**config.mk**
```make
export PLATFORM = asap7
export DESIGN_NAME = debounce_sync
export DESIGN_NICKNAME = d
export VERILOG_FILES = /design/src/rtl/debounce_pkg.sv /design/src/rtl/sync_chain.sv /design/src/rtl/debounce_sync.sv
export SDC_FILE = /design/constraint.sdc
export NUM_CORES = 1
export LEC_CHECK = 0
export BUFFER_PORTS_ARGS = -buffer_cell BUFx2_ASAP7_75t_R
export CORE_UTILIZATION = 45
export CORNER = WC
export CTS_CLUSTER_DIAMETER = 8
export DETAILED_ROUTE_END_ITERATION = 12
export GPL_ROUTABILITY_DRIVEN = 0
export GPL_TIMING_DRIVEN = 1
export MAX_ROUTING_LAYER = M5
export PLACE_DENSITY = 0.73
export SYNTH_ARGS = -nofsm -noshare
export SYNTH_HDL_FRONTEND = slang
export SYNTH_SLANG_ARGS = --single-unit
```
**constraint.sdc**
```tcl
# times in ps, capacitances in fF
create_clock -name clk -period 524 [get_ports clk]
set_clock_uncertainty 10 [all_clocks]
set_input_delay 104.8 -clock clk [delete_from_list [all_inputs] [get_ports clk]]
set_output_delay 104.8 -clock clk [all_outputs]
set_load 1 [all_outputs]
```
**src/rtl/debounce_pkg.sv**
```systemverilog
// Shared types and limits for the debounce_sync block.
// Optional build macro used by the block: DEBOUNCE_GLITCH_CNT_EN.
package debounce_pkg;

    typedef enum logic [0:0] {
        STABLE  = 1'b0,
        CONFIRM = 1'b1
    } state_e;

    localparam int MIN_SYNC_STAGES = 2;
    localparam int MAX_SYNC_STAGES = 4;

    function automatic bit in_range(input int value, input int lo, input int hi);
        return (value >= lo) && (value <= hi);
    endfunction

endpackage

```
**src/rtl/sync_chain.sv**
```systemverilog
// Plain multi-flop synchronizer for one asynchronous bit; no logic between stages.
module sync_chain #(
    parameter int   STAGES      = 2,
    parameter logic RESET_LEVEL = 1'b0
) (
    input  logic clk,
    input  logic rst_n,
    input  logic din,
    output logic dout
);

    logic [STAGES-1:0] sync_r;

    // Shift the raw input through the synchronizer flops.
    always_ff @(posedge clk or negedge rst_n) begin
        if (!rst_n) begin
            sync_r <= {STAGES{RESET_LEVEL}};
        end else begin
            sync_r <= {sync_r[STAGES-2:0], din};
        end
    end

    assign dout = sync_r[STAGES-1];

endmodule

```
**src/rtl/debounce_sync.sv**
```systemverilog
// Synchronizes and debounces one asynchronous input, with one-cycle edge pulses.
// Build macro DEBOUNCE_GLITCH_CNT_EN adds a saturating rejected-glitch counter port.
module debounce_sync
    import debounce_pkg::*;
#(
    parameter int   SYNC_STAGES     = 2,
    parameter int   DEBOUNCE_CYCLES = 1000,
    parameter int   CNT_W           = 16,
    parameter logic RESET_LEVEL     = 1'b0,
    parameter int   GLITCH_W        = 8
) (
    input  logic                clk,
    input  logic                rst_n,
    input  logic                din_async,
    output logic                dout,
    output logic                rise_pulse,
    output logic                fall_pulse,
    output logic                busy
`ifdef DEBOUNCE_GLITCH_CNT_EN
    ,
    output logic [GLITCH_W-1:0] glitch_cnt
`endif
);

    if (!in_range(SYNC_STAGES, MIN_SYNC_STAGES, MAX_SYNC_STAGES)) begin : g_bad_sync
        $error("debounce_sync: SYNC_STAGES=%0d outside %0d..%0d",
               SYNC_STAGES, MIN_SYNC_STAGES, MAX_SYNC_STAGES);
    end
    if (DEBOUNCE_CYCLES < 1 ||
        longint'(DEBOUNCE_CYCLES) > ((longint'(1) << CNT_W) - longint'(1))) begin : g_bad_cycles
        $error("debounce_sync: DEBOUNCE_CYCLES=%0d does not fit CNT_W=%0d",
               DEBOUNCE_CYCLES, CNT_W);
    end
    if (GLITCH_W < 1) begin : g_bad_glitch_w
        $error("debounce_sync: GLITCH_W must be at least 1");
    end

    localparam logic [CNT_W-1:0] LAST_CNT    = CNT_W'(DEBOUNCE_CYCLES - 1);
    localparam bit               SINGLE_EDGE = (DEBOUNCE_CYCLES == 1);

    logic             s_sync_s;
    state_e           state_r;
    state_e           state_nxt_s;
    logic [CNT_W-1:0] cnt_r;
    logic [CNT_W-1:0] cnt_nxt_s;
    logic             dout_nxt_s;
    logic             rise_nxt_s;
    logic             fall_nxt_s;

    sync_chain #(
        .STAGES      (SYNC_STAGES),
        .RESET_LEVEL (RESET_LEVEL)
    ) u_sync_chain (
        .clk   (clk),
        .rst_n (rst_n),
        .din   (din_async),
        .dout  (s_sync_s)
    );

    // Confirm FSM: a new level must persist for DEBOUNCE_CYCLES samples before dout follows.
    always_comb begin
        state_nxt_s = state_r;
        cnt_nxt_s   = cnt_r;
        dout_nxt_s  = dout;
        rise_nxt_s  = 1'b0;
        fall_nxt_s  = 1'b0;
        case (state_r)
            STABLE: begin
                if (s_sync_s != dout) begin
                    if (SINGLE_EDGE) begin
                        dout_nxt_s = s_sync_s;
                        rise_nxt_s = s_sync_s;
                        fall_nxt_s = ~s_sync_s;
                        cnt_nxt_s  = {CNT_W{1'b0}};
                    end else begin
                        state_nxt_s = CONFIRM;
                        cnt_nxt_s   = CNT_W'(1);
                    end
                end else begin
                    cnt_nxt_s = {CNT_W{1'b0}};
                end
            end
            CONFIRM: begin
                if (s_sync_s != dout) begin
                    if (cnt_r == LAST_CNT) begin
                        dout_nxt_s  = s_sync_s;
                        rise_nxt_s  = s_sync_s;
                        fall_nxt_s  = ~s_sync_s;
                        cnt_nxt_s   = {CNT_W{1'b0}};
                        state_nxt_s = STABLE;
                    end else begin
                        cnt_nxt_s = cnt_r + CNT_W'(1);
                    end
                end else begin
                    // Level fell back before confirmation: drop it silently.
                    state_nxt_s = STABLE;
                    cnt_nxt_s   = {CNT_W{1'b0}};
                end
            end
            default: begin
                state_nxt_s = STABLE;
                cnt_nxt_s   = {CNT_W{1'b0}};
            end
        endcase
    end

    // State, counter, debounced level and edge pulses.
    always_ff @(posedge clk or negedge rst_n) begin
        if (!rst_n) begin
            state_r    <= STABLE;
            cnt_r      <= {CNT_W{1'b0}};
            dout       <= RESET_LEVEL;
            rise_pulse <= 1'b0;
            fall_pulse <= 1'b0;
        end else begin
            state_r    <= state_nxt_s;
            cnt_r      <= cnt_nxt_s;
            dout       <= dout_nxt_s;
            rise_pulse <= rise_nxt_s;
            fall_pulse <= fall_nxt_s;
        end
    end

    assign busy = (state_r == CONFIRM);

`ifdef DEBOUNCE_GLITCH_CNT_EN
    logic                abort_s;
    logic [GLITCH_W-1:0] glitch_r;

    assign abort_s = (state_r == CONFIRM) && (s_sync_s == dout);

    // Saturating count of aborted confirmations.
    always_ff @(posedge clk or negedge rst_n) begin
        if (!rst_n) begin
            glitch_r <= {GLITCH_W{1'b0}};
        end else if (abort_s && (glitch_r != {GLITCH_W{1'b1}})) begin
            glitch_r <= glitch_r + GLITCH_W'(1);
        end else begin
            glitch_r <= glitch_r;
        end
    end

    assign glitch_cnt = glitch_r;
`endif

endmodule

```
== Word-level counts from Yosys, hierarchy flattened ==
Cells that the tools add are included.

* Shifts and indexed selects: 0
* Mux-type cells: 14
* Order comparisons: 0
* Div/mod/pow operators: 0
* Reduce and logical (&&, ||, !) cells: 1
* Equality and inequality tests: 2
* $add $sub $neg: 1
* Bitwise logic cells: 2
* Multipliers: 0

{| class="wikitable"
|+ Operators by type and width
! kind !! number
|-
| 2-to-1 mux 16 bit || 2
|-
| case mux 16 bit (2 select lines) || 1
|-
| adder 16 x 1 -> 16 bit (second input constant) || 1
|-
| == test 16 x 10 -> 1 bit (second input constant) || 1
|-
| 2-to-1 mux 1 bit || 10
|-
| AND reduction 3 bit || 1
|-
| NOT 1 bit || 2
|-
| case mux 1 bit (2 select lines) || 1
|-
| != test 1 bit || 1
|}

* Latch bits: 0
* Memories: 0
* Register bits after elaboration: 22
* Word-level logic and storage cells: 26
* Input bits: 3
* Bits in read-only memories: 0
* RAM bits: 0

== Logic depth before layout (Yosys ltp) ==
Gate-level depths: netlist (run 1).

* Depth after elaboration: 4
* Gate-level depth with buffers: 6
* Depth with buffers taken out: 4

== Cells and area by module ==
A second synthesis (run 1) with hierarchy kept.

* Cells, all modules: 98
* Area total of the unflattened synthesis: 15.586 um^2

{| class="wikitable"
|+ By module, submodules not included
! module !! cells each !! sequential area each (um^2) !! instances !! area an instance (um^2)
|-
| debounce_sync || 93 || 7.582 || 1 || 14.638
|-
| sync_chain || 5 || 0.758 || 1 || 0.948
|}

== Worst setup path after synthesis (run 1) ==
OpenSTA, ideal clock, no wires.

* Path type: reg2reg
* Start point: register cnt_r[1]
* End point: register cnt_r[15]
* Slack: 93.9 ps
* Required time: 476.5 ps
* Buffers on the path: 1
* Arrival: 382.6 ps
* Cell stages (with the launch flop): 6
* Cells stage by stage: DFFASRHQNx1 OR5x1 BUFx6f OR4x2 OR4x1 OAI21x1

* Cells in the longest elaborated chain, start to end: 4
* Elaborated cells on any way between the ends: 5
* Those cells by class: 1 x add/sub; 1 x eq/ne; 3 x mux

{| class="wikitable"
|+ RTL lines
! item !! RTL line !! text
|-
| start: declaration || debounce_sync.sv:44 || <nowiki>logic [CNT_W-1:0] cnt_r;</nowiki>
|-
| start signal: assignment || debounce_sync.sv:111 || <nowiki>cnt_r <= {CNT_W{1'b0}};</nowiki>
|-
| start signal: assignment || debounce_sync.sv:117 || <nowiki>cnt_r <= cnt_nxt_s;</nowiki>
|-
| adder 16 x 1 -> 16 bit / == test 16 x 10 -> 1 bit (equally long branches) || debounce_sync.sv:92, debounce_sync.sv:85 ||
|-
| 2-to-1 mux 16 bit (*) || debounce_sync.sv:85 || <nowiki>if (cnt_r == LAST_CNT) begin</nowiki>
|-
| 2-to-1 mux 16 bit (*) || debounce_sync.sv:84 || <nowiki>if (s_sync_s != dout) begin</nowiki>
|-
| case mux 16 bit (2 select lines) (*) || debounce_sync.sv:67 || <nowiki>case (state_r)</nowiki>
|-
| named net cnt_nxt_s[15] || debounce_sync.sv:45 || <nowiki>logic [CNT_W-1:0] cnt_nxt_s;</nowiki>
|}

Mark *: on every way through the listed nets, which the timed path passes. The rest lies on a longest branch.
A chain may end at the register's enable or synchronous reset.

== Worst setup path in the final report (run 1) ==
* Start point: register cnt_r[3]
* End point: register cnt_r[15]

Same word-level chain as after synthesis.

==> metrics.md, run 1 <==
| Metric | Value |
|---|---|
| Post-synthesis sequential area ratio | 0.536 |
| Post-synth top area share | 0.536 |
| First-pass GRT wire length | 365 um |
| Vias in the first global route | 863 |
| Antenna Cells | 0 |
| Slew HR | 0.550 |
| Hold_buf cts | 0 |
| Top-count cell post-synth | DFFASRHQNx1 |
| Final net count | 130 |
| TritonRoute pass-1 iters | 2 |
| Clock transition at path regs | 52 ps |
| Worst setup path class | reg2reg |
| Hold/Removal Path Class | in2reg |
| Ys Warns | 1 |
| Synthesized area | 15.6 um2 |
| Peak Freq | 2180 MHz |
| R2R Path End | cnt_r[15]$_DFF_PN0_ |
| Share of post-route cells with drive strength above 1 | 0.216 |
| Commonest cells in the netlist | DFFASRHQNx1, AND3x1, NAND2x1 |
| Hold Fails Final Rpt | 0 |
| Period utilization | 0.875 |
| WHS Path Cells | 1 |
| Iter 0 DRT Violations | 20 |
| Max IR drop VDD | 1750 uV |
| Post-layout minimum cycle time | 459 ps |
| DIE HEIGHT | 7.88 um |
| Layout Area Growth over Synthesis | 15.5% |
| DIE AREA | 62.1 um2 |
| FILL cells | 175 |
| Final HPWL DP | 156 um |
| Syn_area_per_cell | 0.157 um2 |
| CTS Root Cell | BUFx2 |
| CTS H-tree depth | 1 |
| Post-layout util | 0.544 |
| Non-Filler Instances | 167 |
| WL per Instance | 1.28 um |
| Synth Flop Type | DFFASRHQNx1 |
| CTS resizes | 0 |
| R2R setup slack | 65 ps |
| Total Power | 0.0427 mW |
| Clock sink count | 22 |
| Synth Register Bits | 22 |
| Place WS | 69.6 ps |
| Power Density | 2370 nW/um2 |
| DR vias | 943 |
| CP endpoint kind | register |
| # IOs | 7 |
| # DRC | 0 |
| Final setup fails | 0 |
| CTS max path bufs | 2 |
| Max_cap viols | 0 |
| Die X | 7.88 um |
| Initial Util | 0.471 |
| Gr ovfl total | 0 |
| Leading area contributor after synthesis | DFFASRHQNx1 |
| Critical path launch point type | register |
| CORE AREA | 33.1 um2 |
| Mapped Cells | 99 |
| Setup tns final | 0 ps |
| Cells after DPL | 164 |
| Cell leakage power | 157 nW |
| CTS tree | built |
| Largest net degree at the start of global routing | 23 |
| IO Port Bufs | 6 |
| Row count | 21 |
| Hold Path End | u_sync_chain.sync_r[0]$_DFF_PN0_ |
| Hold WS | 18.9 ps |
| CP arrival | 488 ps |
| Top post-synthesis cells by area | DFFASRHQNx1, AND3x1, NAND2x1 |
| RR Startpoint | cnt_r[3]$_DFF_PN0_ |
| Worst-Skew Late Latency | 69 ps |
| Status | complete, no violations |
| Worst-Margin Slew | 144 ps |
| Final instance area | 18.0 um2 |
| Ys async rst share | 1.00 |
| Post-CTS setup buffer count | 0 |
| Worst hold start | din_async |
| GRT Util Overall | 0.0615 |
| DP Area | 17.8 um2 |
| Final wirelength | 213 um |
| Critical path peak fanout | 9 |
| Antenna Violating Nets Remaining | 0 |
| Unrepaired setup endpoints after global routing | no |
| Vias per inst | 5.65 |
| CTS Buf Count | 3 |
| Reg2Reg Depth | 4 |
| Netlist cell types | 23 |
| Fin. max-slew vios | 0 |
| Critical Path RT | 553 ps |
| Fin worst setup slack | 65.4 ps |
==> placed cells by master (no fill, tap or decap), drive strengths merged <==
cell,count
DFFASRHQN,22
OR5,4
XNOR2,1
OA21,3
XOR2,3
AND3,13
OR2,3
OR4,6
NAND2,11
TIEHI,22
OR3,8
OAI21,4
BUF,9
NOR3,2
AND2,3
NOR2,2
INV,9
==> report_power, final <==
part,internal [mW],total (mW),leakage (nW),switching (mW)
Sequential,0.0232,0.0238,42.2,0.000642
Clock,0.00465,0.0151,2.83,0.0104
Combinational,0.00111,0.00372,111,0.00250
Total,0.0289,0.0427,157,0.0136
==> worst max-delay path by stage <==
stage,startpoint,to,slack (ps),cells after the start
5_1_grt,cnt_r[3]$_DFF_PN0_,cnt_r[15]$_DFF_PN0_,55,4
3_5_place_dp,cnt_r[1]$_DFF_PN0_,cnt_r[15]$_DFF_PN0_,70,4
4_1_cts,cnt_r[1]$_DFF_PN0_,cnt_r[13]$_DFF_PN0_,64,4
6_report,cnt_r[3]$_DFF_PN0_,cnt_r[15]$_DFF_PN0_,65,4
2_1_floorplan,cnt_r[1]$_DFF_PN0_,cnt_r[15]$_DFF_PN0_,94,5
3_3_place_gp,cnt_r[1]$_DFF_PN0_,cnt_r[13]$_DFF_PN0_,77,4
==> per-layer routing <==
layer | global-route usage | vias to the layer above | part of all wire | wire length, um
M1 | - | 367 | - | -
M2 | 0.107 | 538 | 0.39 | 84
M3 | 0.0920 | 28 | 0.52 | 111
M4 | 0.0111 | 10 | 0.047 | 10
M5 | 0.0216 | 0 | 0.028 | 6
M6 | - | 0 | 0 | 0
M7 | - | - | 0 | 0
==> cells by family (layout without fill, tap and decap cells) <==
group	Yosys count	in the layout	share of synthesized area
AND/OR/NAND/NOR	52	52	0.321
buffers and inverters	13	18	0.0496
AO/OA/AOI/OAI	7	7	0.0496
XOR/XNOR	4	4	0.0412
flip-flops	22	22	0.536
other	1	22	0.00281
==> cell type report <==
class	count	area, um2	area share
timing repair buffer	6	0.437	0.0243
inverter	9	0.394	0.0219
clock buffer	3	0.219	0.0122
multi-input combinational	63	6.42	0.357
tap	42	1.22	0.0681
sequential	22	8.34	0.464
tie	22	0.962	0.0535
==> state kept, by name, summed over array words and instances, names as in the netlist <==
signal and cells:
u_sync_chain.sync_r 2, rise_pulse 1, fall_pulse 1, cnt_r 16, busy 1, dout 1
==> critical path, cell delays in order, from the launching register on <==
cell	delay (ps)
DFFASRHQNx1	121
OR5x1	115
OR4x2	99
OR4x1	68
OAI21x1	15
Power figures use the tool's default switching activity.
==> run 2: changes to the inputs <==
--- a/config.mk
+++ b/config.mk
@@ -6,14 +6,16 @@
 export NUM_CORES = 1
 export LEC_CHECK = 0
 export BUFFER_PORTS_ARGS = -buffer_cell BUFx2_ASAP7_75t_R
-export CORE_UTILIZATION = 45
+export CELL_PAD_IN_SITES_DETAIL_PLACEMENT = 1
+export CELL_PAD_IN_SITES_GLOBAL_PLACEMENT = 2
+export CORE_UTILIZATION = 42
 export CORNER = WC
 export CTS_CLUSTER_DIAMETER = 8
 export DETAILED_ROUTE_END_ITERATION = 12
 export GPL_ROUTABILITY_DRIVEN = 0
 export GPL_TIMING_DRIVEN = 1
 export MAX_ROUTING_LAYER = M5
-export PLACE_DENSITY = 0.73
+export PLACE_DENSITY = 0.89
 export SYNTH_ARGS = -nofsm -noshare
 export SYNTH_HDL_FRONTEND = slang
 export SYNTH_SLANG_ARGS = --single-unit
==> metrics.md, run 2 (synthesized netlist as in run 1, its figures left out) <==
| Metric | Value |
|---|---|
| Hold/Removal Path Class | in2reg |
| Post-layout minimum cycle time | 462 ps |
| Final setup fails | 0 |
| Hold WS | 14.1 ps |
| CTS H-tree depth | 1 |
| # DRC | 0 |
| Final wirelength | 230 um |
| Max reg flops | 16 |
| Antenna Violating Nets Remaining | 0 |
| Max_cap viols | 0 |
| CORE AREA | 35.9 um2 |
| CP arrival | 497 ps |
| CP endpoint kind | register |
| Peak Freq | 2170 MHz |
| Final instance area | 18.2 um2 |
| WL per Instance | 1.35 um |
| TritonRoute pass-1 iters | 3 |
| Antenna Cells | 0 |
| Gr ovfl total | 0 |
| Share of post-route cells with drive strength above 1 | 0.222 |
| DIE AREA | 65.4 um2 |
| Final net count | 130 |
| # IOs | 7 |
| DIE HEIGHT | 8.09 um |
| Largest registers | cnt_r x16, u_sync_chain.sync_r x2 |
| Largest net degree at the start of global routing | 23 |
| Critical path launch point type | register |
| Most flop-heavy register | cnt_r |
| CTS max path bufs | 2 |
| FILL cells | 241 |
| IO Port Bufs | 6 |
| DR vias | 939 |
| Setup tns final | 0 ps |
| Hold_buf cts | 0 |
| Area of the multi-input gates | 6.42 um2 |
| Seq. cell area | 8.34 um2 |
| First-pass GRT wire length | 421 um |
| Hold Fails Final Rpt | 0 |
| GRT Util Overall | 0.0640 |
| Final HPWL DP | 177 um |
| Post-layout util | 0.507 |
| CTS Buf Count | 3 |
| Clock sink count | 22 |
| CTS tree | built |
| Row count | 22 |
| Max IR drop VDD | 978 uV |
| Worst-Skew Late Latency | 70 ps |
| Worst setup path class | reg2reg |
| Layout Area Growth over Synthesis | 17.0% |
| Fin. max-slew vios | 0 |
| Period utilization | 0.881 |
| Unrepaired setup endpoints after global routing | no |
| DP Area | 17.8 um2 |
| Slew HR | 0.544 |
| CTS Root Cell | BUFx2 |
| Vias in the first global route | 968 |
| Power Density | 2670 nW/um2 |
| Status | complete, no violations |
| Initial Util | 0.433 |
| Post-CTS setup buffer count | 0 |
| Die X | 8.09 um |
| Leading cell types in the layout, fill and taps excluded | DFFASRHQNx1, TIEHIx1, AND3x1 |
| Worst-Margin Slew | 146 ps |
| Cell leakage power | 160 nW |
| Critical Path RT | 560 ps |
| Iter 0 DRT Violations | 20 |
| Critical path peak fanout | 9 |
| Clock transition at path regs | 57 ps |
| CTS resizes | 0 |
| Vias per inst | 5.52 |
run 2: cell count changes in the layout (fill, tap and decap cells not counted), sizes merged:
| cell | change |
|---|---|
| BUF | +1 |
run 2: path summary, 6_finish.rpt:
path | from | to | slack (ps) | cells past startpoint
worst max-delay path | cnt_r[1]$_DFF_PN0_ | cnt_r[13]$_DFF_PN0_ | 62 | 4
worst min-delay path | din_async | u_sync_chain.sync_r[0]$_DFF_PN0_ | 14 | 1
worst max register to register | cnt_r[1]$_DFF_PN0_ | cnt_r[13]$_DFF_PN0_ | 62 | 4
worst min register to register | u_sync_chain.sync_r[0]$_DFF_PN0_ | u_sync_chain.sync_r[1]$_DFF_PN0_ | 58 | 1
max in group asynchronous | rst_n | cnt_r[10]$_DFF_PN0_ | 429 | 1
min in group asynchronous | rst_n | cnt_r[4]$_DFF_PN0_ | 35 | 1
run 2: routing by layer:
layer,vias up,wire length (um),part of all wire,GRT usage
M7,-,0,0,-
M6,0,0,0,-
M5,0,5,0.022,0.0177
M4,9,9,0.039,0.0144
M3,23,120,0.52,0.100
M2,539,95,0.41,0.107
M1,368,-,-,-
run 2: layout make-up:
type | count | area share
multi-input cells | 63 | 0.352
inverters | 9 | 0.0216
repair buffers | 6 | 0.0240
clock buffers | 4 | 0.0216
well taps | 44 | 0.0704
flip-flops and latches | 22 | 0.458
tie cells | 22 | 0.0528
run 2: worst max-delay path: stages, from the launching register on:
cell	delay, ps
DFFASRHQNx1	122
OR5x1	117
OR4x2	100
XOR2x2	59
AND2x2	28
run 2: report_power, final:
group	switching [mW]	internal [mW]
registers	0.000650	0.0232
logic	0.00253	0.00111
clock network	0.0114	0.00963
run 2: metrics by stage:
step / cells / power [mW] / setup WS [ps]
2_1_floorplan: 120 / 0.0272 / 93.9
3_3_place_gp: 166 / 0.0283 / 76.7
3_5_place_dp: 166 / 0.0284 / 69.3
4_1_cts: 170 / 0.0490 / 61.1
5_1_grt: 170 / 0.0502 / 49.4
6_report: 170 / 0.0486 / 62.2
==> run 3: changes to the inputs <==
--- a/config.mk
+++ b/config.mk
@@ -16,6 +16,7 @@
 export GPL_TIMING_DRIVEN = 1
 export MAX_ROUTING_LAYER = M5
 export PLACE_DENSITY = 0.89
+export SKIP_LAST_GASP = 1
 export SYNTH_ARGS = -nofsm -noshare
 export SYNTH_HDL_FRONTEND = slang
 export SYNTH_SLANG_ARGS = --single-unit
==> constraint.sdc (replaced) <==
# times in ps, capacitances in fF
create_clock -name clk -period 470 [get_ports clk]
set_clock_uncertainty 10 [all_clocks]
set_input_delay 94 -clock clk [delete_from_list [all_inputs] [get_ports clk]]
set_output_delay 94 -clock clk [all_outputs]
set_load 1 [all_outputs]
==> metrics.md, run 3 (synthesized netlist as in run 1, its figures left out) <==
| Metric | Value |
|---|---|
| Status | complete, no violations |
| Max reg flops | 16 |
| CORE AREA | 35.9 um2 |
| Clock sink count | 22 |
| CTS resizes | 0 |
| Worst-Skew Late Latency | 69 ps |
| Fin worst setup slack | 35.8 ps |
| Final setup fails | 0 |
| # DRC | 0 |
| Seq. cell area | 8.34 um2 |
| WHS Path Cells | 1 |
| Switching Fraction | 0.328 |
| # IOs | 7 |
| Worst-Margin Slew | 143 ps |
| Power Density | 2630 nW/um2 |
| Peak Freq | 2300 MHz |
| Worst setup path class | reg2reg |
| Clock transition at path regs | 54 ps |
| Hold Path End | u_sync_chain.sync_r[0]$_DFF_PN0_ |
| M4 routed WL | 12 um |
| Area of the multi-input gates | 6.42 um2 |
| Period utilization | 0.924 |
| CP endpoint kind | register |
| Crit path max-delay cell type | DFFASRHQNx1 |
| Wl on M2 | 93 um |
| Final net count | 135 |
| FILL cells | 245 |
| DR vias | 987 |
| Crit path max-delay family | simple AND/OR/NAND/NOR gates |
| Place WS | 44.8 ps |
| R2R setup slack | 36 ps |
| R2R Path End | cnt_r[13]$_DFF_PN0_ |
| Vias in the first global route | 993 |
| Max IR drop VDD | 823 uV |
| Hold WS | 4.92 ps |
| CP bufs+invs | 0 |
| Critical path peak fanout | 6 |
| CTS max path bufs | 2 |
| RR Startpoint | cnt_r[2]$_DFF_PN0_ |
| Final HPWL DP | 197 um |
| Internal | 0.0324 mW |
| CTS H-tree depth | 1 |
| Crit-path cells | OR5x1 > OR4x2 > XOR2x2 > AND2x2 |
| Antenna Violating Nets Remaining | 0 |
| Unrepaired setup endpoints after global routing | no |
| Fin. max-slew vios | 0 |
| Share of post-route cells with drive strength above 1 | 0.246 |
| Critical Path RT | 504 ps |
| Hold_buf cts | 0 |
| Hold Fails Final Rpt | 0 |
| GRT Util Overall | 0.0679 |
| Final wirelength | 254 um |
| Antenna Cells | 0 |
| Iter 0 DRT Violations | 12 |
| Gr ovfl total | 0 |
| Reg2Reg Depth | 4 |
| CP arrival | 469 ps |
| Hold/Removal Path Class | in2reg |
| CTS Root Cell | BUFx2 |
| Die X | 8.09 um |
| IO Port Bufs | 6 |
| Largest registers | cnt_r x16, u_sync_chain.sync_r x2 |
| First-pass GRT wire length | 441 um |
| Combinational Power Share | 0.096 |
| TritonRoute pass-1 iters | 2 |
| Setup tns final | 0 ps |
| CTS Buf Count | 3 |
| Largest stage delay on the critical path | 115 ps |
| Leading cell types in the layout, fill and taps excluded | DFFASRHQNx1, TIEHIx1, BUFx2 |
| WL per Instance | 1.46 um |
| Post-CTS setup buffer count | 0 |
| DIE AREA | 65.4 um2 |
| CTS tree | built |
| Slew HR | 0.554 |
| Worst hold start | din_async |
| Initial Util | 0.433 |
| Layout Area Growth over Synthesis | 18.3% |
| Max_cap viols | 0 |
| Most flop-heavy register | cnt_r |
| M3 wire len | 139 um |
| Row count | 22 |
| Critical path launch point type | register |
| Post-layout minimum cycle time | 434 ps |
| DIE HEIGHT | 8.09 um |
| Cell leakage power | 163 nW |
| Largest net degree at the start of global routing | 23 |
| Seq pwr share | 0.544 |
| Sw power | 0.0159 mW |
| Clk pwr share | 0.360 |
| Vias per inst | 5.67 |
run 3: cell count changes in the layout (fill, tap and decap cells not counted):
cell / previous run / this run
BUFx2: 9 / 14
BUFx8: 1 / 0
run 3: stage by stage:
step / area (um2) / std cells / utilization / power [mW]
floorplan: 16.5 / 120 / - / 0.0303
global placement: 18.2 / 171 / 0.506 / 0.0318
detailed placement: 18.2 / 171 / 0.506 / 0.0319
CTS: 18.4 / 174 / 0.513 / 0.0487
global route: 18.4 / 174 / 0.513 / 0.0500
finish: 18.4 / 174 / 0.513 / 0.0485
run 3: routing by layer:
metal  part of all wire  vias to the layer above  global-route usage
M7                    0                        -                   -
M6                    0                        0                   -
M5                0.028                        0              0.0203
M4                0.047                       11              0.0169
M3                 0.55                       40               0.111
M2                 0.37                      559               0.105
M1                    -                      377                   -
run 3: power by group through the flow:
stage | clock, mW | combinational (mW) | sequential [mW]
6_report | 0.0175 | 0.00467 | 0.0264
5_1_grt | 0.0186 | 0.00504 | 0.0264
3_3_place_gp | 0 | 0.00460 | 0.0272
3_5_place_dp | 0 | 0.00469 | 0.0272
2_1_floorplan | 0 | 0.00296 | 0.0273
4_1_cts | 0.0177 | 0.00469 | 0.0264
run 3: worst max-delay path by stage:
stage                             from  cells after the start                  end
finish              cnt_r[2]$_DFF_PN0_                      4  cnt_r[13]$_DFF_PN0_
global route        cnt_r[2]$_DFF_PN0_                      4  cnt_r[13]$_DFF_PN0_
CTS                 cnt_r[2]$_DFF_PN0_                      4  cnt_r[13]$_DFF_PN0_
detailed placement  cnt_r[2]$_DFF_PN0_                      4  cnt_r[15]$_DFF_PN0_
global placement    cnt_r[2]$_DFF_PN0_                      4  cnt_r[13]$_DFF_PN0_
floorplan           cnt_r[1]$_DFF_PN0_                      5  cnt_r[15]$_DFF_PN0_
run 3: worst register-to-register path, stage by stage (launching register included):
cell and delay, ps:
DFFASRHQNx1 115, OR5x1 102, OR4x2 95, XOR2x2 60, AND2x2 28
run 3: area by class of cell:
type,count,share of cell area
Clock buffer,3,0.0119
Timing Repair Buffer,11,0.0435
Tap cell,44,0.0697
Inverter,9,0.0214
Sequential cell,22,0.453
Tie cell,22,0.0523
Multi-Input combinational cell,63,0.348
